Note: the PDK is modified. The flow below ran on IHP SG13G2 with a modified .lib file, in which the cells' delays, pin capacitances and power were randomly rescaled. The results are therefore not those of the original IHP SG13G2. The other PDK files (.lef, .gds, wire RC) are unchanged.

`src/rtl/tag_ram_cmp_rw_pkg.sv`:
```
// Shared types and elaboration helpers for the multi-way tag RAM.
package tag_ram_pkg;

    // Top-level sequencing: INIT runs the clear sweep, RUN serves requests.
    typedef enum logic {
        INIT = 1'b0,
        RUN  = 1'b1
    } state_t;

    // Ceiling log2, for deriving index and way-select widths at elaboration.
    function automatic int clog2(input int value);
        int r;
        r = 0;
        for (int i = 0; i < 31; i++) begin
            if ((1 << i) < value) r = i + 1;
        end
        return r;
    endfunction

    // Way-select width; a single-way build still carries a 1-bit selector.
    function automatic int way_width(input int ways);
        return (ways <= 1) ? 1 : clog2(ways);
    endfunction

endpackage

```
`src/rtl/tag_ram_cmp_rw_if.sv`:
```
// Request/response bundle between the cache controller and the tag RAM.
interface tag_ram_cmp_rw_if #(
    parameter int AWIDTH = 3,
    parameter int DWIDTH = 7,
    parameter int WAYS   = 2
);
    import tag_ram_pkg::*;

    localparam int WWIDTH = way_width(WAYS);

    logic                     ready;
    logic                     rd_en;
    logic [AWIDTH-1:0]        rd_addr;
    logic [DWIDTH-1:0]        rd_tag;
    logic                     wr_en;
    logic                     wr_inv;
    logic [AWIDTH-1:0]        wr_addr;
    logic [WWIDTH-1:0]        wr_way;
    logic [DWIDTH-1:0]        din;
    logic                     rd_valid;
    logic                     rd_hit;
    logic [WWIDTH-1:0]        rd_way;
    logic                     rd_multi;
    logic [WAYS*DWIDTH-1:0]   dout;
    logic [WAYS-1:0]          dout_vld;

    // Cache controller side.
    modport master (
        input  ready, rd_valid, rd_hit, rd_way, rd_multi, dout, dout_vld,
        output rd_en, rd_addr, rd_tag, wr_en, wr_inv, wr_addr, wr_way, din
    );

    // Tag RAM side.
    modport slave (
        output ready, rd_valid, rd_hit, rd_way, rd_multi, dout, dout_vld,
        input  rd_en, rd_addr, rd_tag, wr_en, wr_inv, wr_addr, wr_way, din
    );

endinterface

```
`src/rtl/tag_ram_cmp_rw_way.sv`:
```
// One way of the tag store: tag array, per-entry valid bits, registered read.
module tag_ram_way #(
    parameter int AWIDTH = 3,
    parameter int DWIDTH = 7
) (
    input  logic              clock,
    input  logic              clr_i,
    input  logic [AWIDTH-1:0] clr_addr_i,
    input  logic              we_i,
    input  logic              inv_i,
    input  logic [AWIDTH-1:0] waddr_i,
    input  logic [DWIDTH-1:0] din_i,
    input  logic              re_i,
    input  logic [AWIDTH-1:0] raddr_i,
    output logic [DWIDTH-1:0] rtag_o,
    output logic              rvld_o
);
    localparam int DEPTH = 1 << AWIDTH;

    logic [DWIDTH-1:0] tag_q [DEPTH];
    logic [DEPTH-1:0]  vld_q;
    logic [DWIDTH-1:0] rtag_q;
    logic              rvld_q;

    // Array update: the clear sweep wins; an invalidate leaves the tag intact.
    always_ff @(posedge clock) begin
        if (clr_i) begin
            tag_q[clr_addr_i] <= '0;
            vld_q[clr_addr_i] <= 1'b0;
        end else if (we_i) begin
            vld_q[waddr_i] <= !inv_i;
            if (!inv_i) tag_q[waddr_i] <= din_i;
        end
    end

    // Registered read returns the contents as they stood before this edge.
    always_ff @(posedge clock) begin
        if (re_i) begin
            rtag_q <= tag_q[raddr_i];
            rvld_q <= vld_q[raddr_i];
        end
    end

    assign rtag_o = rtag_q;
    assign rvld_o = rvld_q;

endmodule

```
`src/rtl/tag_ram_cmp_rw.sv`:
```
// Multi-way tag RAM with in-pipeline compare, clear sweep after reset and
// optional write-first bypass on same-index read/write collisions.
module tag_ram_cmp_rw
    import tag_ram_pkg::*;
#(
    parameter int AWIDTH = 3,
    parameter int DWIDTH = 7,
    parameter int WAYS   = 2,
    parameter int BYPASS = 1
) (
    input logic             clock,
    input logic             reset,
    tag_ram_cmp_rw_if.slave bus
);
    localparam int                DEPTH    = 1 << AWIDTH;
    localparam int                WWIDTH   = way_width(WAYS);
    localparam logic [AWIDTH-1:0] LAST_IDX = AWIDTH'(DEPTH - 1);

    state_t            state_q, state_d;
    logic [AWIDTH-1:0] cnt_q, cnt_d;

    logic run, sweep, rd_acc, wr_acc, collide;

    logic [DWIDTH-1:0] way_tag [WAYS];
    logic [WAYS-1:0]   way_vld;

    logic              rd_pend_q;
    logic [DWIDTH-1:0] rd_tag_q;
    logic [WAYS-1:0]   byp_way_q;
    logic              byp_inv_q;
    logic [DWIDTH-1:0] byp_din_q;

    logic [DWIDTH-1:0]      mtag [WAYS];
    logic [WAYS-1:0]        mvld;
    logic [WAYS-1:0]        hit;
    logic [3:0]             hit_cnt;
    logic                   rd_hit_d, rd_multi_d;
    logic [WWIDTH-1:0]      rd_way_d;
    logic [WAYS*DWIDTH-1:0] dout_d;

    logic                   rd_valid_q, rd_hit_q, rd_multi_q;
    logic [WWIDTH-1:0]      rd_way_q;
    logic [WAYS*DWIDTH-1:0] dout_q;
    logic [WAYS-1:0]        dout_vld_q;

    assign run     = (state_q == RUN);
    assign sweep   = (state_q == INIT);
    assign rd_acc  = run && !reset && bus.rd_en;
    assign wr_acc  = run && !reset && bus.wr_en;
    assign collide = (BYPASS != 0) && rd_acc && wr_acc && (bus.rd_addr == bus.wr_addr);

    // State and sweep counter register.
    always_ff @(posedge clock) begin
        if (reset) begin
            state_q <= INIT;
            cnt_q   <= '0;
        end else begin
            state_q <= state_d;
            cnt_q   <= cnt_d;
        end
    end

    // Sweep every index once, then hand over to normal operation.
    always_comb begin
        state_d = state_q;
        cnt_d   = cnt_q;
        case (state_q)
            INIT: begin
                cnt_d = cnt_q + 1'b1;
                if (cnt_q == LAST_IDX) state_d = RUN;
            end
            RUN:     state_d = RUN;
            default: state_d = INIT;
        endcase
    end

    // ---- stage 0: request accepted, ways perform their registered read ----
    for (genvar w = 0; w < WAYS; w++) begin : g_way
        tag_ram_way #(
            .AWIDTH (AWIDTH),
            .DWIDTH (DWIDTH)
        ) u_way (
            .clock      (clock),
            .clr_i      (sweep),
            .clr_addr_i (cnt_q),
            .we_i       (wr_acc && (bus.wr_way == WWIDTH'(w))),
            .inv_i      (bus.wr_inv),
            .waddr_i    (bus.wr_addr),
            .din_i      (bus.din),
            .re_i       (rd_acc),
            .raddr_i    (bus.rd_addr),
            .rtag_o     (way_tag[w]),
            .rvld_o     (way_vld[w])
        );
    end

    // Pending-read flag; cleared by reset so an aborted read never pulses.
    always_ff @(posedge clock) begin
        if (reset) rd_pend_q <= 1'b0;
        else       rd_pend_q <= rd_acc;
    end

    // Capture the compare tag and any same-index write to fold into the result.
    always_ff @(posedge clock) begin
        if (rd_acc) begin
            rd_tag_q  <= bus.rd_tag;
            byp_inv_q <= bus.wr_inv;
            byp_din_q <= bus.din;
            for (int w = 0; w < WAYS; w++) begin
                byp_way_q[w] <= collide && (bus.wr_way == WWIDTH'(w));
            end
        end
    end

    // ---- stage 1: merge bypass, compare, priority-encode, count hits ----
    always_comb begin
        hit        = '0;
        hit_cnt    = '0;
        mvld       = '0;
        rd_way_d   = '0;
        dout_d     = '0;
        for (int w = 0; w < WAYS; w++) begin
            mtag[w] = way_tag[w];
            mvld[w] = way_vld[w];
            if (byp_way_q[w]) begin
                mvld[w] = !byp_inv_q;
                if (!byp_inv_q) mtag[w] = byp_din_q;
            end
            hit[w] = mvld[w] && (mtag[w] == rd_tag_q);
            hit_cnt = hit_cnt + 4'(hit[w]);
            dout_d[w*DWIDTH +: DWIDTH] = mtag[w];
        end
        for (int w = WAYS - 1; w >= 0; w--) begin
            if (hit[w]) rd_way_d = WWIDTH'(w);
        end
        rd_hit_d   = (hit_cnt != 4'd0);
        rd_multi_d = (hit_cnt > 4'd1);
    end

    // Result registers: data holds between reads, rd_valid pulses per read.
    always_ff @(posedge clock) begin
        if (reset) begin
            rd_valid_q <= 1'b0;
            rd_hit_q   <= 1'b0;
            rd_way_q   <= '0;
            rd_multi_q <= 1'b0;
            dout_q     <= '0;
            dout_vld_q <= '0;
        end else begin
            rd_valid_q <= rd_pend_q;
            if (rd_pend_q) begin
                rd_hit_q   <= rd_hit_d;
                rd_way_q   <= rd_way_d;
                rd_multi_q <= rd_multi_d;
                dout_q     <= dout_d;
                dout_vld_q <= mvld;
            end
        end
    end

    assign bus.ready    = run;
    assign bus.rd_valid = rd_valid_q;
    assign bus.rd_hit   = rd_hit_q;
    assign bus.rd_way   = rd_way_q;
    assign bus.rd_multi = rd_multi_q;
    assign bus.dout     = dout_q;
    assign bus.dout_vld = dout_vld_q;

endmodule

```
`src/flat_wrapper.sv`:
```
// flat-port wrapper written by rule: the top's interface ports become plain ports
module tag_ram_cmp_rw_flat import tag_ram_pkg::*;
#(
    parameter int AWIDTH = 3,
    parameter int DWIDTH = 7,
    parameter int WAYS   = 2,
    parameter int BYPASS = 1
)
  (clock, reset, bus_ready, bus_rd_valid, bus_rd_hit, bus_rd_way, bus_rd_multi, bus_dout, bus_dout_vld, bus_rd_en, bus_rd_addr, bus_rd_tag, bus_wr_en, bus_wr_inv, bus_wr_addr, bus_wr_way, bus_din);
  tag_ram_cmp_rw_if #(.AWIDTH(AWIDTH), .DWIDTH(DWIDTH), .WAYS(WAYS)) bus_i ();
  input logic clock;
  input logic reset;
  output wire logic [$bits(bus_i.ready)-1:0] bus_ready;
  output wire logic [$bits(bus_i.rd_valid)-1:0] bus_rd_valid;
  output wire logic [$bits(bus_i.rd_hit)-1:0] bus_rd_hit;
  output wire logic [$bits(bus_i.rd_way)-1:0] bus_rd_way;
  output wire logic [$bits(bus_i.rd_multi)-1:0] bus_rd_multi;
  output wire logic [$bits(bus_i.dout)-1:0] bus_dout;
  output wire logic [$bits(bus_i.dout_vld)-1:0] bus_dout_vld;
  input wire logic [$bits(bus_i.rd_en)-1:0] bus_rd_en;
  input wire logic [$bits(bus_i.rd_addr)-1:0] bus_rd_addr;
  input wire logic [$bits(bus_i.rd_tag)-1:0] bus_rd_tag;
  input wire logic [$bits(bus_i.wr_en)-1:0] bus_wr_en;
  input wire logic [$bits(bus_i.wr_inv)-1:0] bus_wr_inv;
  input wire logic [$bits(bus_i.wr_addr)-1:0] bus_wr_addr;
  input wire logic [$bits(bus_i.wr_way)-1:0] bus_wr_way;
  input wire logic [$bits(bus_i.din)-1:0] bus_din;
  assign bus_ready = bus_i.ready;
  assign bus_rd_valid = bus_i.rd_valid;
  assign bus_rd_hit = bus_i.rd_hit;
  assign bus_rd_way = bus_i.rd_way;
  assign bus_rd_multi = bus_i.rd_multi;
  assign bus_dout = bus_i.dout;
  assign bus_dout_vld = bus_i.dout_vld;
  assign bus_i.rd_en = bus_rd_en;
  assign bus_i.rd_addr = bus_rd_addr;
  assign bus_i.rd_tag = bus_rd_tag;
  assign bus_i.wr_en = bus_wr_en;
  assign bus_i.wr_inv = bus_wr_inv;
  assign bus_i.wr_addr = bus_wr_addr;
  assign bus_i.wr_way = bus_wr_way;
  assign bus_i.din = bus_din;
  tag_ram_cmp_rw #(.AWIDTH(AWIDTH), .DWIDTH(DWIDTH), .WAYS(WAYS), .BYPASS(BYPASS)) u_core (.clock(clock), .reset(reset), .bus(bus_i));
endmodule
```
`config.mk`:
```
export PLATFORM = ihp-sg13g2
export DESIGN_NAME = tag_ram_cmp_rw_flat
export DESIGN_NICKNAME = d
export VERILOG_FILES = /design/src/rtl/tag_ram_cmp_rw_pkg.sv /design/src/rtl/tag_ram_cmp_rw_if.sv /design/src/rtl/tag_ram_cmp_rw_way.sv /design/src/rtl/tag_ram_cmp_rw.sv /design/src/flat_wrapper.sv
export SDC_FILE = /design/constraint.sdc
export NUM_CORES = 1
export LEC_CHECK = 0
export CORE_ASPECT_RATIO = 0.75
export CORE_MARGIN = 25
export CORE_UTILIZATION = 56
export DETAILED_ROUTE_END_ITERATION = 12
export DONT_BUFFER_PORTS = 1
export GPL_TIMING_DRIVEN = 0
export HOLD_SLACK_MARGIN = 0.08
export LIB_FILES = /design/modified/sg13g2_stdcell_typ_1p20V_25C.lib
export MAX_ROUTING_LAYER = Metal4
export PLACE_DENSITY = 0.77
export SKIP_LAST_GASP = 1
export SYNTH_ARGS = -nofsm -noshare
export SYNTH_HDL_FRONTEND = slang
export SYNTH_SLANG_ARGS = --single-unit
```
`constraint.sdc`:
```
create_clock -name clock -period 1.27 [get_ports clock]
set_input_delay 0.254 -clock clock [delete_from_list [all_inputs] [get_ports clock]]
set_output_delay 0.254 -clock clock [all_outputs]
set_load 0.02 [all_outputs]
```
`ihp-sg13g2_excerpts/config.mk`:
```
# Excerpt of ihp-sg13g2/config.mk
# The design's config.mk overrides what is set with ?=.
export DONT_USE_CELLS += \
sg13g2_lgcp_1 \
sg13g2_sighold \
sg13g2_slgcp_1 \
sg13g2_dfrbp_2
export IO_PLACER_V ?= Metal2
export IO_PLACER_H ?= Metal3
export MIN_ROUTING_LAYER    ?= Metal2
export MAX_ROUTING_LAYER    ?= Metal5
```
`ihp-sg13g2_excerpts/tech.lef`:
```
# Excerpt of ihp-sg13g2/lef/sg13g2_tech.lef
LAYER Metal1
  TYPE ROUTING ;
  DIRECTION HORIZONTAL ;
  PITCH 0.42 ;
  WIDTH 0.16 ;
END Metal1
LAYER Metal2
  TYPE ROUTING ;
  DIRECTION VERTICAL ;
  PITCH 0.48 ;
  WIDTH 0.20 ;
END Metal2
LAYER Metal3
  TYPE ROUTING ;
  DIRECTION HORIZONTAL ;
  PITCH 0.42 ;
  WIDTH 0.20 ;
END Metal3
LAYER Metal4
  TYPE ROUTING ;
  DIRECTION VERTICAL ;
  PITCH 0.48 ;
  WIDTH 0.20 ;
END Metal4
LAYER Metal5
  TYPE ROUTING ;
  DIRECTION HORIZONTAL ;
  PITCH 0.42 ;
  WIDTH 0.20 ;
END Metal5
# Excerpt of ihp-sg13g2/lef/sg13g2_stdcell.lef
SITE CoreSite
  CLASS CORE ;
  SIZE 0.48 BY 3.78 ;
END CoreSite
```
`ihp-sg13g2_excerpts/setRC.tcl`:
```
# Excerpt of ihp-sg13g2/setRC.tcl
# Resistance in kohm and capacitance in pF, per um of wire. Final timing uses extracted values instead.
set_layer_rc -layer Metal2 -resistance 2.53519E-03 -capacitance 1.69121E-04
set_layer_rc -layer Metal3 -resistance 1.54329E-03 -capacitance 1.82832E-04
set_layer_rc -layer Metal4 -resistance 6.31424E-04 -capacitance 1.66454E-04
set_layer_rc -layer Metal5 -resistance 6.84051E-04 -capacitance 8.57431E-05
set_wire_rc -signal -resistance 2.07259E-03 -capacitance 1.73072E-04
set_wire_rc -clock -resistance 2.48603E-03 -capacitance 1.44812E-04
```
`ihp-sg13g2_excerpts/modified/cells.lib`:
```
/* modified .lib: these are not the original PDK's values */
/* Excerpt of the modified library that the flow read. It holds, for a selection of cell families,
   the type with the most instances after synthesis of run 1. It also covers part of the worst setup
   path after synthesis of run 1. Delay tables are given for some arcs of that path, cut to the rows
   and columns near its slews and loads. Where several tables fit an arc's edges, the slowest sets
   its delay; tables that set no delay on this path are left out. The other tables are samples, cut
   to their first index points. Everything else is left out. */
/* /design/modified/sg13g2_stdcell_typ_1p20V_25C.lib (modified) */
library (sg13g2_stdcell_typ_1p20V_25C) {
  delay_model : table_lookup;
  capacitive_load_unit (1,pf);
  leakage_power_unit : "1pW";
  time_unit : "1ns";
  voltage_unit : "1V";
  input_threshold_pct_fall : 50;
  input_threshold_pct_rise : 50;
  nom_voltage : 1.2;
  output_threshold_pct_fall : 50;
  output_threshold_pct_rise : 50;
  slew_lower_threshold_pct_fall : 20;
  slew_lower_threshold_pct_rise : 20;
  slew_upper_threshold_pct_fall : 80;
  slew_upper_threshold_pct_rise : 80;
  power_lut_template (POWER_7x7ds1) {
    variable_1 : input_transition_time;
    variable_2 : total_output_net_capacitance;
  }
  lu_table_template (TIMING_DELAY_7x7ds1) {
    variable_1 : input_net_transition;
    variable_2 : total_output_net_capacitance;
  }
  power_lut_template (passive_POWER_7x1ds1) {
    variable_1 : input_transition_time;
  }
  cell (sg13g2_a21oi_1) {
    area : 9.072;
    cell_leakage_power : 58.3833;
    pin (Y) {
      direction : "output";
      function : "!((A1*A2)+B1)";
    }
    pin (A1) {
      direction : "input";
      capacitance : 0.00271253;
    }
    pin (A2) {
      direction : "input";
      capacitance : 0.00274454;
    }
    pin (B1) {
      direction : "input";
      capacitance : 0.00259046;
    }
  }
  cell (sg13g2_a22oi_1) {
    area : 10.8486;
    pin (Y) {
      direction : "output";
      function : "!((A1*A2)+(B1*B2))";
      timing () {
        related_pin : "A2";
        timing_sense : negative_unate;
        timing_type : combinational;
        when : "(A1 * B1)";
        cell_rise (TIMING_DELAY_7x7ds1) {
          index_1 ("0.0186, 0.0966, 0.174");
          index_2 ("0.001, 0.0234");
          values ( \
            "0.0834923, 0.261351", \
            "0.124355, 0.307293", \
            "0.149935, 0.345859" \
          );
        }
      }
    }
    pin (A1) {
      direction : "input";
      capacitance : 0.00279325;
    }
    pin (A2) {
      direction : "input";
      capacitance : 0.00278612;
    }
    pin (B1) {
      direction : "input";
      capacitance : 0.00273408;
    }
    pin (B2) {
      direction : "input";
      capacitance : 0.00271385;
    }
  }
  cell (sg13g2_and2_1) {
    area : 9.072;
    cell_leakage_power : 64.6767;
    pin (X) {
      direction : "output";
      function : "(A*B)";
      timing () {
        related_pin : "A";
        timing_sense : positive_unate;
        timing_type : combinational;
        cell_rise (TIMING_DELAY_7x7ds1) {
          index_1 ("0.0186, 0.0966");
          index_2 ("0.001, 0.0234");
          values ( \
            "0.0861867, 0.175607", \
            "0.128033, 0.218719" \
          );
        }
      }
    }
    pin (A) {
      direction : "input";
      capacitance : 0.0020849;
    }
    pin (B) {
      direction : "input";
      capacitance : 0.00207962;
    }
  }
  cell (sg13g2_buf_1) {
    area : 7.2576;
    cell_leakage_power : 73.9124;
    pin (X) {
      direction : "output";
      function : "A";
    }
    pin (A) {
      direction : "input";
      capacitance : 0.00217285;
    }
  }
  cell (sg13g2_buf_4) {
    area : 14.5152;
    pin (X) {
      direction : "output";
      function : "A";
      timing () {
        related_pin : "A";
        timing_sense : positive_unate;
        timing_type : combinational;
        cell_rise (TIMING_DELAY_7x7ds1) {
          index_1 ("0.0186, 0.0966, 0.174, 0.3294");
          index_2 ("0.001, 0.0936");
          values ( \
            "0.0729886, 0.150866", \
            "0.115939, 0.195035", \
            "0.146331, 0.227974", \
            "0.191596, 0.278766" \
          );
        }
      }
    }
    pin (A) {
      direction : "input";
      capacitance : 0.00355406;
    }
  }
  cell (sg13g2_buf_8) {
    area : 23.5872;
    pin (X) {
      direction : "output";
      function : "A";
      timing () {
        related_pin : "A";
        timing_sense : positive_unate;
        timing_type : combinational;
        cell_rise (TIMING_DELAY_7x7ds1) {
          index_1 ("0.0186, 0.0966, 0.174, 0.3294");
          index_2 ("0.001, 0.1872");
          values ( \
            "0.0575465, 0.132572", \
            "0.0964889, 0.172726", \
            "0.121824, 0.200084", \
            "0.158459, 0.241316" \
          );
        }
      }
    }
    pin (A) {
      direction : "input";
      capacitance : 0.00822315;
    }
  }
  cell (sg13g2_dfrbpq_1) {
    area : 48.9888;
    cell_leakage_power : 199.101;
    pin (Q) {
      direction : "output";
      function : "IQ";
      timing () {
        related_pin : "CLK";
        timing_sense : non_unate;
        timing_type : rising_edge;
        cell_rise (TIMING_DELAY_7x7ds1) {
          index_1 ("0.0186, 0.0966");
          index_2 ("0.0234, 0.039");
          values ( \
            "0.268083, 0.320495", \
            "0.314239, 0.366792" \
          );
        }
      }
    }
    pin (CLK) {
      direction : "input";
      capacitance : 0.00271429;
      internal_power () {
        rise_power (passive_POWER_7x1ds1) {
          index_1 ("0.0186, 0.0966");
          values ( \
            "0.0138085, 0.0133256" \
          );
        }
      }
    }
    pin (D) {
      direction : "input";
      capacitance : 0.00139123;
    }
    pin (RESET_B) {
      direction : "input";
      capacitance : 0.00498493;
    }
    ff (IQ,IQN) {
      clear : "RESET_B'";
      clocked_on : "CLK";
      next_state : "D";
    }
  }
  cell (sg13g2_inv_1) {
    area : 5.4432;
    cell_leakage_power : 26.4613;
    pin (Y) {
      direction : "output";
      function : "!(A)";
      timing () {
        related_pin : "A";
        timing_sense : negative_unate;
        timing_type : combinational;
        cell_rise (TIMING_DELAY_7x7ds1) {
          index_1 ("0.0186, 0.0966");
          index_2 ("0.001, 0.0234, 0.039");
          values ( \
            "0.0162461, 0.0670686, 0.101228", \
            "0.0314684, 0.100629, 0.13615" \
          );
        }
      }
    }
    pin (A) {
      direction : "input";
      capacitance : 0.00229396;
    }
  }
  cell (sg13g2_mux2_1) {
    area : 18.144;
    cell_leakage_power : 98.5356;
    pin (X) {
      direction : "output";
      function : "(!S*A0)+(S*A1)";
      timing () {
        related_pin : "S";
        timing_sense : negative_unate;
        timing_type : combinational;
        when : "(A0 * !A1)";
        cell_fall (TIMING_DELAY_7x7ds1) {
          index_1 ("0.0186, 0.0966");
          index_2 ("0.001, 0.0234");
          values ( \
            "0.152468, 0.225152", \
            "0.189191, 0.261797" \
          );
        }
      }
      internal_power () {
        related_pin : "S";
        rise_power (POWER_7x7ds1) {
          index_1 ("0.0186, 0.0966, 0.174");
          index_2 ("0.001, 0.0234, 0.039");
          values ( \
            "0.0126167, 0.0131457, 0.013184", \
            "0.0124897, 0.012992, 0.0130731", \
            "0.0124464, 0.0128502, 0.0129358" \
          );
        }
      }
    }
    pin (A0) {
      direction : "input";
      capacitance : 0.00216883;
    }
    pin (A1) {
      direction : "input";
      capacitance : 0.00225;
    }
    pin (S) {
      direction : "input";
      capacitance : 0.00393924;
    }
  }
  cell (sg13g2_nand2_1) {
    area : 7.2576;
    cell_leakage_power : 38.1854;
    pin (Y) {
      direction : "output";
      function : "!(A*B)";
    }
    pin (A) {
      direction : "input";
      capacitance : 0.00282821;
    }
    pin (B) {
      direction : "input";
      capacitance : 0.00291856;
    }
  }
  cell (sg13g2_nand3b_1) {
    area : 12.7008;
    pin (Y) {
      direction : "output";
      function : "!(!A_N*B*C)";
      timing () {
        related_pin : "C";
        timing_sense : negative_unate;
        timing_type : combinational;
        cell_fall (TIMING_DELAY_7x7ds1) {
          index_1 ("0.0186, 0.0966");
          index_2 ("0.001, 0.0234, 0.039");
          values ( \
            "0.0487901, 0.159012, 0.234516", \
            "0.0690296, 0.18383, 0.259739" \
          );
        }
      }
    }
    pin (A_N) {
      direction : "input";
      capacitance : 0.00217811;
    }
    pin (B) {
      direction : "input";
      capacitance : 0.00291363;
    }
    pin (C) {
      direction : "input";
      capacitance : 0.00293004;
    }
  }
  cell (sg13g2_nor2_1) {
    area : 7.2576;
    cell_leakage_power : 58.8757;
    pin (Y) {
      direction : "output";
      function : "!(A+B)";
    }
    pin (A) {
      direction : "input";
      capacitance : 0.00252376;
    }
    pin (B) {
      direction : "input";
      capacitance : 0.00242282;
    }
  }
  cell (sg13g2_nor3_2) {
    area : 16.3296;
    pin (Y) {
      direction : "output";
      function : "!(A+B+C)";
      timing () {
        related_pin : "C";
        timing_sense : negative_unate;
        timing_type : combinational;
        cell_rise (TIMING_DELAY_7x7ds1) {
          index_1 ("0.0186, 0.0966, 0.174");
          index_2 ("0.001, 0.0468");
          values ( \
            "0.0337975, 0.185074", \
            "0.050755, 0.206472", \
            "0.0611675, 0.228817" \
          );
        }
      }
    }
    pin (A) {
      direction : "input";
      capacitance : 0.00478054;
    }
    pin (B) {
      direction : "input";
      capacitance : 0.00477399;
    }
    pin (C) {
      direction : "input";
      capacitance : 0.00462464;
    }
  }
  cell (sg13g2_o21ai_1) {
    area : 9.072;
    cell_leakage_power : 79.7832;
    pin (Y) {
      direction : "output";
      function : "!((A1+A2)*B1)";
      timing () {
        related_pin : "A1";
        timing_sense : negative_unate;
        timing_type : combinational;
        cell_rise (TIMING_DELAY_7x7ds1) {
          index_1 ("0.0186, 0.0966");
          index_2 ("0.001, 0.0234, 0.039");
          values ( \
            "0.062831, 0.210209, 0.311125", \
            "0.0896274, 0.24067, 0.341852" \
          );
        }
      }
      internal_power () {
        related_pin : "B1";
        rise_power (POWER_7x7ds1) {
          index_1 ("0.0186, 0.0966, 0.174");
          index_2 ("0.001, 0.0234");
          values ( \
            "0.00226124, 0.00294696", \
            "0.00205646, 0.00263182", \
            "0.00225444, 0.00243867" \
          );
        }
      }
    }
    pin (A1) {
      direction : "input";
      capacitance : 0.00259609;
    }
    pin (A2) {
      direction : "input";
      capacitance : 0.00257226;
    }
    pin (B1) {
      direction : "input";
      capacitance : 0.00247142;
    }
  }
  cell (sg13g2_or2_1) {
    area : 9.072;
    cell_leakage_power : 72.3838;
    pin (X) {
      direction : "output";
      function : "(A+B)";
      timing () {
        related_pin : "A";
        timing_sense : positive_unate;
        timing_type : combinational;
        cell_rise (TIMING_DELAY_7x7ds1) {
          index_1 ("0.0186, 0.0966, 0.174");
          index_2 ("0.001, 0.0234, 0.039");
          values ( \
            "0.0580577, 0.126011, 0.170747", \
            "0.0963363, 0.164829, 0.209619", \
            "0.121022, 0.19041, 0.235158" \
          );
        }
      }
    }
    pin (A) {
      direction : "input";
      capacitance : 0.00195031;
    }
    pin (B) {
      direction : "input";
      capacitance : 0.00181472;
    }
  }
  cell (sg13g2_tiehi) {
    area : 7.2576;
    cell_leakage_power : 32.517;
    pin (L_HI) {
      direction : "output";
      function : "1";
    }
  }
  cell (sg13g2_xor2_1) {
    area : 14.5152;
    cell_leakage_power : 118.283;
    pin (X) {
      direction : "output";
      function : "(A^B)";
      timing () {
        related_pin : "A";
        timing_sense : non_unate;
        timing_type : combinational;
        cell_rise (TIMING_DELAY_7x7ds1) {
          index_1 ("0.0186, 0.0966");
          index_2 ("0.001, 0.0234");
          values ( \
            "0.0757568, 0.24596", \
            "0.112668, 0.288659" \
          );
        }
      }
    }
    pin (A) {
      direction : "input";
      capacitance : 0.00528565;
    }
    pin (B) {
      direction : "input";
      capacitance : 0.00472476;
    }
  }
}
```
# results with the modified .lib
## Yosys cells after proc, flatten, opt, wreduce, memory -nomap -nowiden

Memories as Yosys holds them, arrays and structs flattened. A register that Yosys moved wholly into a read port is not among the register bits.
Cells that the tools add are included.

- Equality and inequality tests: 6
- Mux-type cells: 38
- Bitwise operators: 5
- Add/subtract/negate cells: 2
- Reduce and logical (&&, ||, !) cells: 19
- $lt $le $gt $ge: 6

Operators by type and width:

| cell | number |
|---|---|
| $mux W7 | 6 |
| $mux W8 | 4 |
| $mux W1 | 19 |
| $and A8 B8 Y8 | 2 |
| $bwmux W8 | 2 |
| $eq A7 B7 Y1 | 2 |
| $reduce_or A7 Y1 | 2 |
| $logic_and A1 B1 Y1 | 13 |
| $lt A3 B4 Y1 const B | 3 |
| $not A8 Y8 | 1 |
| $bmux W1 S3 | 2 |
| $demux W1 S3 | 2 |
| $ge A3 B1 Y1 const B | 2 |
| $mux W3 | 2 |
| $gt A4 B1 Y1 const B | 1 |
| $ne A2 B2 Y1 const B | 2 |
| $reduce_bool A4 Y1 | 1 |
| $add A3 B1 Y3 const B | 1 |
| $eq A3 B3 Y1 | 1 |
| $eq A3 B3 Y1 const B | 1 |
| $logic_not A1 Y1 | 3 |
| $add A1 B1 Y2 | 1 |
| $not A1 Y1 | 2 |
| $pmux W1 S2 | 1 |

- Output and inout bits: 21
- Bits in writable memories: 112
- Memories: 2
- Logic and storage cells: 95
- Bits of input ports: 26
- Bits in registers: 60

Memories:

| name | words | width | rd ports | clocked after Yosys merged registers in | write ports | line | text |
|---|---|---|---|---|---|---|---|
| u_core.g_way[0].u_way.tag_q | 8 | 7 | 1 | 1 | 1 | tag_ram_cmp_rw_way.sv:20 | `logic [DWIDTH-1:0] tag_q [DEPTH];` |
| u_core.g_way[1].u_way.tag_q | 8 | 7 | 1 | 1 | 1 | tag_ram_cmp_rw_way.sv:20 |  |

## Longest topological paths before layout

Gate-level depths: netlist of run 1.

- Depth in word-level cells: 9
- Gate-level depth with buffers: 9
- Gate-level depth less buffers: 6

## By module

A second synthesis of run 1 with hierarchy kept.

- Cells, all modules: 1099
- Area, all modules: 18900.2 µm²

By module, submodules not included:

| module | times used | area each (µm²) | seq. area each (µm²) | cells each |
|---|---|---|---|---|
| tag_ram_way at u_core.g_way[0].u_way | 1 | 7714.5 | 3527.2 | 433 |
| tag_ram_way at u_core.g_way[1].u_way | 1 | 7166.9 | 3527.2 | 435 |
| tag_ram_cmp_rw | 1 | 4018.8 | 2057.5 | 231 |

## Worst setup path after synthesis of run 1

No wires, ideal clock.

- Path kind: reg2reg
- Start: reg u_core.state_q (netlist: u_core.bus.ready)
- End: mem u_core.g_way[0].u_way.tag_q[2][0]
- Path slack: -0.175 ns
- Clock period less this slack: 1.445 ns
- Arrival: 1.296 ns
- Data required time: 1.121 ns
- Buffers on the path: 3
- Library setup time: 0.149 ns
- Cell stages (with the launch flop): 9
- Path through: dfrbpq_1 -> buf_8 -> nand3b_1 -> nor3_2 -> buf_8 -> mux2_2 -> a22oi_1 -> buf_4 -> mux2_1

- Word-level cells in the longest chain between the ends: 8
- Elaborated cells between the ends (all ways): 11
- Those cells by class: 7 x mux; 4 x reduce/logical

RTL lines:

| item | line | text |
|---|---|---|
| from (decl) | tag_ram_cmp_rw.sv:19 | `state_t state_q, state_d;` |
| from (signal assigned) | tag_ram_cmp_rw.sv:58 | `state_q <= state_d;` |
| $logic_and A1 B1 Y1 (2 in series) | tag_ram_cmp_rw.sv:49 | `assign wr_acc = run && !reset && bus.wr_en;` |
| $logic_and A1 B1 Y1 | tag_ram_cmp_rw.sv:86 | `.we_i (wr_acc && (bus.wr_way == WWIDTH'(w))),` |
| $mux W1 | tag_ram_cmp_rw_way.sv:30 | `end else if (we_i) begin` |
| $mux W1 | tag_ram_cmp_rw_way.sv:27 | `if (clr_i) begin` |
| $mux W1 (implied by the code) | tag_ram_cmp_rw_way.sv:32 | `if (!inv_i) tag_q[waddr_i] <= din_i;` |
| $reduce_or A7 Y1 (no line) | - |  |
| $mux W7 (no line), or another cell as far along | - |  |
| to (decl) | tag_ram_cmp_rw_way.sv:20 |  |

Parallel ways exist; a longest one is shown, timed or not.

## Worst setup path in the final report of run 1

- Start: reg u_core.state_q (netlist: u_core.bus.ready)
- End: mem u_core.g_way[0].u_way.tag_q[2][2]

Same word-level chain as after synthesis.

## Use of the excerpt's cells after synthesis of run 1

Instances and area:

| cell type | number | area of all instances (µm²) |
|---|---|---|
| dfrbpq_1 | 186 | 9111.9 |
| mux2_1 | 133 | 2413.2 |
| o21ai_1 | 64 | 580.6 |
| nand2_1 | 51 | 370.1 |
| buf_1 | 45 | 326.6 |
| a21oi_1 | 36 | 326.6 |
| nor2_1 | 35 | 254.0 |
| and2_1 | 20 | 181.4 |
| inv_1 | 15 | 81.6 |
| xor2_1 | 7 | 101.6 |
| a22oi_1 | 7 | 75.9 |
| buf_8 | 4 | 94.3 |
| nand3b_1 | 4 | 50.8 |
| buf_4 | 3 | 43.5 |
| or2_1 | 3 | 27.2 |
| nor3_2 | 2 | 32.7 |
| tiehi | 1 | 7.3 |
| types not in the excerpt (19) | 162 | 2547.4 |
| all cells | 778 | 16626.9 |

## Worst setup path after synthesis of run 1, arc by arc

No wires, ideal clock.

- Path kind: reg2reg
- Launch clock arrival: 0.0000 ns

Arcs:

| cell type | arc | edge in and out | slew at the input (ns) | load capacitance (pF) | arc delay (ns) |
|---|---|---|---|---|---|
| dfrbpq_1 | CLK -> Q | rise -> rise | 0.0000 | 0.0284 | 0.2737 |
| buf_8 | A -> X | rise -> rise | 0.1488 | 0.0252 | 0.1237 |
| nand3b_1 | C -> Y | rise -> fall | 0.0330 | 0.0090 | 0.0920 |
| nor3_2 | C -> Y | fall -> rise | 0.0815 | 0.0109 | 0.0810 |
| buf_8 | A -> X | rise -> rise | 0.0817 | 0.0277 | 0.1000 |
| mux2_2 | S -> X | rise -> fall | 0.0309 | 0.0083 | 0.1955 |
| a22oi_1 | A2 -> Y | fall -> rise | 0.0494 | 0.0037 | 0.1213 |
| buf_4 | A -> X | rise -> rise | 0.1010 | 0.0278 | 0.1406 |
| mux2_1 | S -> X | rise -> fall | 0.0489 | 0.0014 | 0.1680 |

- Arrival: 1.2958 ns
- Data required time: 1.1211 ns
- Path slack: -0.1747 ns

# results with the modified .lib
==> flow_metrics.tcl, run 1 <==
set metrics [dict create \
    crit_buf_inv 4 \
    violations "max-fanout violations, negative setup slack" \
    hold_class "in2reg" \
    status "finished with violations" \
    hold_viol_final 0 \
    slowest_stage "dfrbpq_2" \
    die_w_microns 249 \
    wl_metal2_microns 18800 \
    drv_fanout 1 \
    period_share_pct 127 \
    design_area_sq_mm 0.0215 \
    fillCellCount 1093 \
    timing.rr.end "u_core.g_way[0].u_way.tag_q[2][2]" \
    worstHoldPathCells 3 \
    hpwl_microns 25100 \
    metal4_length_microns 1510 \
    reg2reg_from "u_core.bus.ready" \
    tns_ps -29690 \
    fin_crit_ps 1610 \
    grt_usage_pct 13.3 \
    root_buffer "buf_8" \
    portBuffers 0 \
    fmax_mhz 619 \
    nets 1138 \
    place_congestion 0.631 \
    area_growth_pct 29.1 \
    grt-ovfl-total 0 \
    grt_max_degree 17 \
    cts.sinks 186 \
    worst_setup_path_end_kind "flip-flop" \
    clk_path_buf_depth 3 \
    tap_cells 0 \
    critPathLaunchType "flip-flop" \
    syn-cell-area_sq_mm 0.0166 \
    synthCells 778 \
    whs_endpoint "u_core.g_way[0].u_way.vld_q[3]" \
    drive_above_1_share_pct 18.1 \
    ioPinCount 47 \
    final_common_cell "tiehi" \
    ys_seq_elements 186 \
    arrival_ps 1850 \
    peakVddDrop_v 0.0123 \
    finalSetupViolCount 137 \
    first_iter_violations 453 \
    grt_pass1_wl_microns 53700 \
    drc 0 \
    clock_skew_ps 15.0 \
    leakage_nw 370 \
    wire_per_inst_microns 33.8 \
    synth_warnings 1 \
    start_util_pct 56.9 \
    clock_latency_ps 380 \
    hold_path.startpoint "bus_wr_addr[1]" \
    diodes 0 \
    netlist_top_cells_area "dfrbpq_1 (55%), mux2_1 (15%), mux4_1 (7.3%)" \
    cp_max_fo 7 \
    maxSlewHeadroom_pct 88.5 \
    cpMostUsedCell "buf_8" \
    wl_microns 37700 \
    core-area_sq_mm 0.0292 \
    wl_metal3_microns 17400 \
    syn_area_per_cell_sq_um 21.4 \
    ys_types 36 \
    synth_top_cell_by_area "dfrbpq_1" \
    cts_buffers 49 \
    die_height_microns 199 \
    power.total_mw 19.7 \
    power.density_mw_per_mm2 915 \
    die_area_sq_mm 0.0496 \
    maxCapViolCount 0 \
    via_count 6943 \
    crit_path_max_incr_delay_ps 270 \
    maxSlewViolCount 0 \
    layout_common_cells "tiehi (186), dfrbpq_1 (177), mux2_1 (133)" \
    worst_slew_pin_slew_ps 288 \
    drt-pass1-iter-count 4 \
    critPathTopFamily "buffers and inverters" \
    worst-setup-path-type "reg2reg" \
    critical_path_depth 9 \
    antenna_found_initial 0 \
    rsz0062_at_grt "true" \
    layout_setup_ws_ps -345 \
    r2r_cells 9 \
    netlist.area_leader.share_pct 54.8 \
    required_ps 1500 \
    htree_levels 5 \
    viasPerCell 6.22 \
    crit_chain "buf_8 > nand3b_1 > nor3_2 > buf_8 > buf_16 > mux2_2 > a22oi_1 > buf_4 > mux2_1" \
    ff2ff_setup_slack_ps -340 \
    cts_tree "built" \
    synth_seq_area_share_pct 54.8 \
    pre_cts_ws_ps -647 \
    clk_pin_slew_worst_paths_ps 30 \
    ant_nets 0 \
    place_area_sq_mm 0.0182 \
    num_rows 39 \
    grt_pass1_vias 7162 \
]
-- report_power, final --
part / switching (mW) / internal, mW / total (mW)
clock network: 1.89 / 6.55 / 8.43
registers: 0.0575 / 10.0 / 10.1
logic: 0.402 / 0.714 / 1.12
total: 2.35 / 17.3 / 19.7
-- per-layer routing --
layer	share of wire, %	global-route usage, %	up-vias
Metal5	0	-	-
Metal4	4.0	0.212	0
Metal3	46	16.5	265
Metal2	50	22.4	3276
Metal1	-	-	3402
-- metrics by stage --
| step | utilization, % | hold slack (ps) | std cells |
|---|---|---|---|
| finish | 73.5 | 115 | 1116 |
| global route | 73.5 | 95.0 | 1116 |
| CTS | 72.2 | 97.2 | 1115 |
| detailed placement | 62.3 | 308 | 993 |
| global placement | 61.5 | 300 | 963 |
| floorplan | - | 288 | 963 |
-- what timing repair did --
action / 4_1_cts / 5_1_grt
setup buffers: 67 / 20
hold buffers: 19 / 0
gates resized for setup: 104 / 58
endpoints found under the hold margin: 22 / 0
setup endpoints to repair: 154 / 161
pin swaps: 26 / 32
-- state kept, by name, indices dropped and copies added, names as in the netlist, 3 cells and up --
signal                     count
u_core.bus.dout               14
u_core.byp_din_q               7
u_core.cnt_q                   3
u_core.g_way.u_way.rtag_o     14
u_core.g_way.u_way.tag_q     112
u_core.g_way.u_way.vld_q      16
u_core.rd_tag_q                7
-- worst max path at each step --
stage                     start                           endpoint
5_1_grt        u_core.bus.ready  u_core.g_way[0].u_way.tag_q[3][5]
4_1_cts        u_core.bus.ready  u_core.g_way[0].u_way.tag_q[2][2]
3_5_place_dp     bus_rd_addr[2]    u_core.g_way[0].u_way.rtag_o[0]
6_report       u_core.bus.ready  u_core.g_way[0].u_way.tag_q[2][2]
2_1_floorplan  u_core.bus.ready  u_core.g_way[0].u_way.tag_q[2][0]
3_3_place_gp     bus_rd_addr[2]    u_core.g_way[0].u_way.rtag_o[0]
-- final cells by class --
cell class | instances | area [sq um] | area share [%]
plain buffers | 50 | 677 | 3.15
clock buffers | 55 | 1560 | 7.26
tie cells | 186 | 1350 | 6.29
flip-flops and latches | 186 | 9130 | 42.5
repair buffers | 117 | 1700 | 7.92
multi-input cells | 506 | 6960 | 32.4
inverters | 16 | 98.0 | 0.456
-- cells in the mapped netlist, drive strengths merged --
master  count
a22oi       7
o21ai      64
xnor2       4
xor2        7
mux2      134
nand3b      4
inv        16
buf        69
dfrbpq    186
nor4        3
or2         3
nor2       35
nor2b      34
or3         1
and3        1
or4         1
tiehi       1
nand3      20
nand2b     20
nand2      52
and2       20
nor3        8
mux4       32
a21oi      46
a221oi      2
nand4       8
-- cell families after synthesis --
kind of cell	Yosys count	synth area share (%)
other	1	0.0436
muxes	166	22.0
and+or+nand+nor	210	11.0
buffers and inverters	85	4.28
xor gates and xnor gates	11	0.960
DFF	186	54.8
AOI/OAI and AO/OA	119	6.96
-- worst min-delay path, cell delays in order --
cell and delay [ps]:
buf_2 60, nand2b_1 70, o21ai_1 70
Power figures use the tool's default switching activity.
==> inputs of run 2 (changes only) <==
- ABC_AREA: default -> 0
- CORE_UTILIZATION: 56 -> 57
- CTS_BUF_LIST: default -> sg13g2_buf_4
- GPL_ROUTABILITY_DRIVEN: default -> 0
- PLACE_DENSITY: 0.77 -> 0.78
# results with the modified .lib
==> flow_metrics.tcl, run 2 (same netlist as run 1, synthesis figures left out) <==
set metrics [dict create \
    pre_cts_ws_ps -610 \
    grt_pass1_wl_microns 51500 \
    root_buffer "buf_4" \
    registers.top_by_ff_count "u_core.g_way.u_way.tag_q" \
    hold_viol_final 0 \
    drc 0 \
    critPathLaunchType "flip-flop" \
    leakage_nw 335 \
    via_count 6673 \
    final_util_pct 73.0 \
    diodes 0 \
    final_common_cell "tiehi" \
    area_growth_pct 23.9 \
    place_inst 993 \
    power.density_mw_per_mm2 730 \
    clock_latency_ps 430 \
    viasPerCell 5.96 \
    place_area_sq_mm 0.0182 \
    fin_crit_ps 1700 \
    core-area_sq_mm 0.0282 \
    rsz0062_at_grt "true" \
    cts_tree "built" \
    period_share_pct 134 \
    start_util_pct 59.0 \
    worst-setup-path-type "reg2reg" \
    clock_skew_ps 22.1 \
    finalSetupViolCount 157 \
    worst_slew_pin_slew_ps 305 \
    fmax_mhz 588 \
    clk_path_buf_depth 3 \
    portBuffers 0 \
    largest_reg_flops 112 \
    arrival_ps 1970 \
    first_iter_violations 389 \
    drive_above_1_share_pct 16.3 \
    die_area_sq_mm 0.0489 \
    drv_fanout 1 \
    grt-ovfl-total 0 \
    hold_class "in2reg" \
    maxCapViolCount 0 \
    cts.sinks 186 \
    grt_pass1_vias 7025 \
    status "finished with violations" \
    violations "max-fanout violations, negative setup slack" \
    peakVddDrop_v 0.0106 \
    htree_levels 5 \
    layout_setup_ws_ps -430 \
    maxSlewHeadroom_pct 87.8 \
    nets 1142 \
    maxSlewViolCount 0 \
    cts_buffers 49 \
    ff2ff_setup_slack_ps -430 \
    die_w_microns 247 \
    worst_setup_path_end_kind "flip-flop" \
    grt_max_degree 17 \
    cp_max_fo 7 \
    grt_usage_pct 12.9 \
    antenna_found_initial 0 \
    instances_no_fill 1120 \
    design_area_sq_mm 0.0206 \
    clk_pin_slew_worst_paths_ps 50 \
    wire_per_inst_microns 31.7 \
    tap_cells 0 \
    num_rows 38 \
    drt-pass1-iter-count 5 \
    ant_nets 0 \
    required_ps 1540 \
    tns_ps -33440 \
    largestRegisters "u_core.g_way.u_way.tag_q (112), u_core.g_way.u_way.vld_q (16)" \
    hpwl_microns 25300 \
    wl_microns 35500 \
    die_height_microns 198 \
    ioPinCount 47 \
    layout_common_cells "tiehi (186), dfrbpq_1 (182), mux2_1 (133)" \
]
==> run 2: cell type report <==
| cell class | instances | area, sq um |
|---|---|---|
| sequential | 186 | 9120 |
| inverter | 16 | 98.0 |
| timing repair buffer | 119 | 1650 |
| clock buffer | 49 | 711 |
| multi-input combinational | 506 | 6970 |
| clock inverter | 6 | 32.7 |
| fill | 1143 | 7600 |
| buffer | 52 | 670 |
| tie | 186 | 1350 |
==> run 2: per-layer routing <==
layer	part of all wire, %	global-route usage [%]	vias to the layer above	routed length, microns
Metal5	0	-	-	0
Metal1	-	-	3403	-
Metal4	3.3	0.0267	0	1160
Metal3	47	16.1	213	16600
Metal2	50	21.5	3057	17700
==> run 2: final timing paths <==
kind	start	end	depth (start not counted)
max	u_core.bus.ready	u_core.g_way[0].u_way.tag_q[2][0]	9
min	bus_din[1]	u_core.g_way[1].u_way.tag_q[3][1]	2
max reg2reg	u_core.bus.ready	u_core.g_way[0].u_way.tag_q[2][0]	9
min reg2reg	u_core.g_way[0].u_way.vld_q[4]	u_core.g_way[0].u_way.vld_q[4]	2
==> run 2: worst max-delay path: stages, from the launching register on <==
cell and delay, ps:
dfrbpq_2 280, buf_8 100, nand3b_1 80, nor3_2 100
buf_8 110, buf_16 70, mux2_2 200, a22oi_1 230
buf_4 210, mux2_1 190
==> run 2: power by group <==
group          internal, mW  switching, mW
combinational         0.735          0.413
clock                  2.43           1.41
sequential             10.0         0.0466
==> run 2: what timing repair did <==
action,4_1_cts,5_1_grt
setup buffers,41,29
hold buffers,20,2
setup endpoints to repair,153,163
pin swaps,29,16
hold endpoints to repair,29,5
gates resized for setup,114,29
==> run 2: stage by stage <==
stage	total power, mW	hold WS [ps]
finish	15.0	144
CTS	14.9	-26.4
detailed placement	11.0	315
floorplan	10.9	288
global route	15.3	112
global placement	11.0	299
==> inputs of run 3 (changes only) <==
--- a/config.mk
+++ b/config.mk
@@ -20,4 +20,5 @@
 export PLACE_DENSITY = 0.78
 export SKIP_LAST_GASP = 1
+export SLEW_MARGIN = 10
 export SYNTH_ARGS = -nofsm -noshare
 export SYNTH_HDL_FRONTEND = slang
==> constraint.sdc (replaced) <==
create_clock -name clock -period 1.27 [get_ports clock]
set_input_delay 0.127 -clock clock [delete_from_list [all_inputs] [get_ports clock]]
set_output_delay 0.127 -clock clock [all_outputs]
set_load 0.02 [all_outputs]
# results with the modified .lib
==> flow_metrics.tcl, run 3 (same netlist as run 1, synthesis figures left out) <==
set metrics [dict create \
    status "finished with violations" \
    violations "negative hold slack, max-fanout violations, negative setup slack" \
    nets 1142 \
    cts.sinks 186 \
    fillCellCount 1151 \
    timing.rr.end "u_core.g_way[0].u_way.tag_q[2][5]" \
    die_height_microns 198 \
    wire_per_inst_microns 33.0 \
    worst-setup-path-type "reg2reg" \
    pre_cts_ws_ps -578 \
    diodes 0 \
    start_util_pct 59.0 \
    portBuffers 0 \
    final_common_cell "tiehi" \
    design_area_sq_mm 0.0206 \
    grt_max_degree 17 \
    reg2reg_from "u_core.bus.ready" \
    whs_endpoint "u_core.byp_way_q[0]" \
    grt_usage_pct 12.8 \
    tns_ps -35970 \
    rsz0062_at_grt "true" \
    drive_above_1_share_pct 16.0 \
    finalSetupViolCount 160 \
    drv_fanout 1 \
    place_inst 993 \
    viasPerCell 6.12 \
    grt_pass1_vias 7029 \
    worstHoldPathCells 2 \
    drc 0 \
    hold_path.startpoint "bus_wr_en" \
    place_area_sq_mm 0.0182 \
    fin_crit_ps 1720 \
    ioPinCount 47 \
    period_share_pct 136 \
    hold_viol_final 8 \
    power_switching_mw 1.89 \
    fmax_mhz 581 \
    clock_latency_ps 420 \
    core-area_sq_mm 0.0282 \
    num_rows 38 \
    largestRegisters "u_core.g_way.u_way.tag_q (112), u_core.g_way.u_way.vld_q (16)" \
    peakVddDrop_v 0.0124 \
    crit_chain "buf_8 > nand3b_1 > nor3_2 > buf_8 > buf_16 > mux2_2 > a22oi_1 > buf_4 > mux2_1" \
    instances_no_fill 1120 \
    layout_setup_ws_ps -452 \
    clk_path_buf_depth 3 \
    tap_cells 0 \
    maxSlewHeadroom_pct 82.3 \
    hpwl_microns 25300 \
    clk_pin_slew_worst_paths_ps 50 \
    critPathLaunchType "flip-flop" \
    grt_pass1_wl_microns 51300 \
    root_buffer "buf_4" \
    first_iter_violations 460 \
    die_w_microns 247 \
    registers.top_by_ff_count "u_core.g_way.u_way.tag_q" \
    seq_area_sq_mm 0.00912 \
    grt-ovfl-total 0 \
    area_growth_pct 23.6 \
    power.density_mw_per_mm2 732 \
    cts_buffers 49 \
    largest_reg_flops 112 \
    cp_max_fo 7 \
    ff2ff_setup_slack_ps -450 \
    r2r_cells 9 \
    multi_input_area_sq_mm 0.00697 \
    cts_tree "built" \
    hold_class "in2reg" \
    maxCapViolCount 0 \
    layout_common_cells "tiehi (186), dfrbpq_1 (182), mux2_1 (133)" \
    worst_setup_path_end_kind "flip-flop" \
    ant_nets 0 \
    crit_path_max_incr_delay_ps 290 \
    antenna_found_initial 0 \
    worst_slew_pin_slew_ps 444 \
    clock_skew_ps 16.7 \
    maxSlewViolCount 0 \
    pwr-share-clk_pct 25.6 \
    p_comb_share_pct 7.7 \
    drt-pass1-iter-count 5 \
    p_int_mw 13.2 \
    wl_microns 36900 \
    slowest_stage "dfrbpq_2" \
    whs_ps -165 \
    startpoint "u_core.bus.ready" \
    cpMostUsedCell "buf_8" \
    arrival_ps 1990 \
    htree_levels 5 \
    required_ps 1540 \
    via_count 6859 \
    die_area_sq_mm 0.0489 \
    leakage_nw 336 \
    sequentialPowerShare_pct 66.7 \
    netSwitchingFraction_pct 12.6 \
]
==> run 3: cell count changes in the layout (fill, tap and decap cells not counted), sizes merged <==
cell         before  now
buf             198  200
dlygate4sd3      22   20
==> run 3: how the worst max path moves through the flow <==
stage	endpoint	slack, ps	cells after the start
after floorplan	u_core.g_way[0].u_way.tag_q[2][0]	-110	8
after global placement	u_core.g_way[0].u_way.tag_q[2][2]	-290	8
after detailed placement	u_core.g_way[0].u_way.tag_q[2][4]	-580	9
after CTS	u_core.g_way[0].u_way.tag_q[2][4]	-310	9
after global routing	u_core.g_way[0].u_way.tag_q[2][5]	-520	9
final	u_core.g_way[0].u_way.tag_q[2][5]	-450	9
==> run 3: power groups by stage <==
stage	Clock [mW]	Sequential, mW	Combinational (mW)
floorplan	0	10.2	0.709
global placement	0	10.2	0.827
detailed placement	0	10.2	0.859
CTS	3.82	10.0	1.04
global route	4.08	10.0	1.20
finish	3.86	10.0	1.15
==> run 3: final cells by class <==
type	instances	area share, %
flip-flops and latches	186	44.4
multi-input cells	506	33.9
repair buffers	119	7.85
tie cells	186	6.57
clock buffers	49	3.46
plain buffers	52	3.26
inverters	16	0.459
clock inverters	6	0.159
==> run 3: timing repair <==
action                                  CTS  global route
resized for setup                       111            27
endpoints found under the setup margin  153           163
endpoints found under the hold margin   141            29
hold buffers                             19             1
pin swaps                                29            17
setup buffers                            41            31
==> run 3: critical path: cells and delay by family (launching register included) <==
kind,cells,cell delay (ps)
and+or+nand+nor,2,180
AOI/OAI and AO/OA,1,210
buffers and inverters,4,490
muxes,2,420
DFF,1,290
==> run 3: layer usage <==
metal	share of wire, %	track usage (%)	up-vias	wire (microns)
Metal3	46	16.2	279	16900
Metal1	-	-	3398	-
Metal4	4.6	0.0178	0	1690
Metal5	0	-	-	0
Metal2	50	21.2	3182	18400
==> run 3: through the flow <==
| stage | hold WS [ps] | power [mW] | utilization (%) |
|---|---|---|---|
| 3_3_place_gp | 220 | 11.0 | 63.7 |
| 4_1_cts | -188 | 14.9 | 71.5 |
| 3_5_place_dp | 221 | 11.0 | 64.5 |
| 6_report | -165 | 15.1 | 72.9 |
| 5_1_grt | -191 | 15.3 | 72.9 |
| 2_1_floorplan | 213 | 10.9 | - |
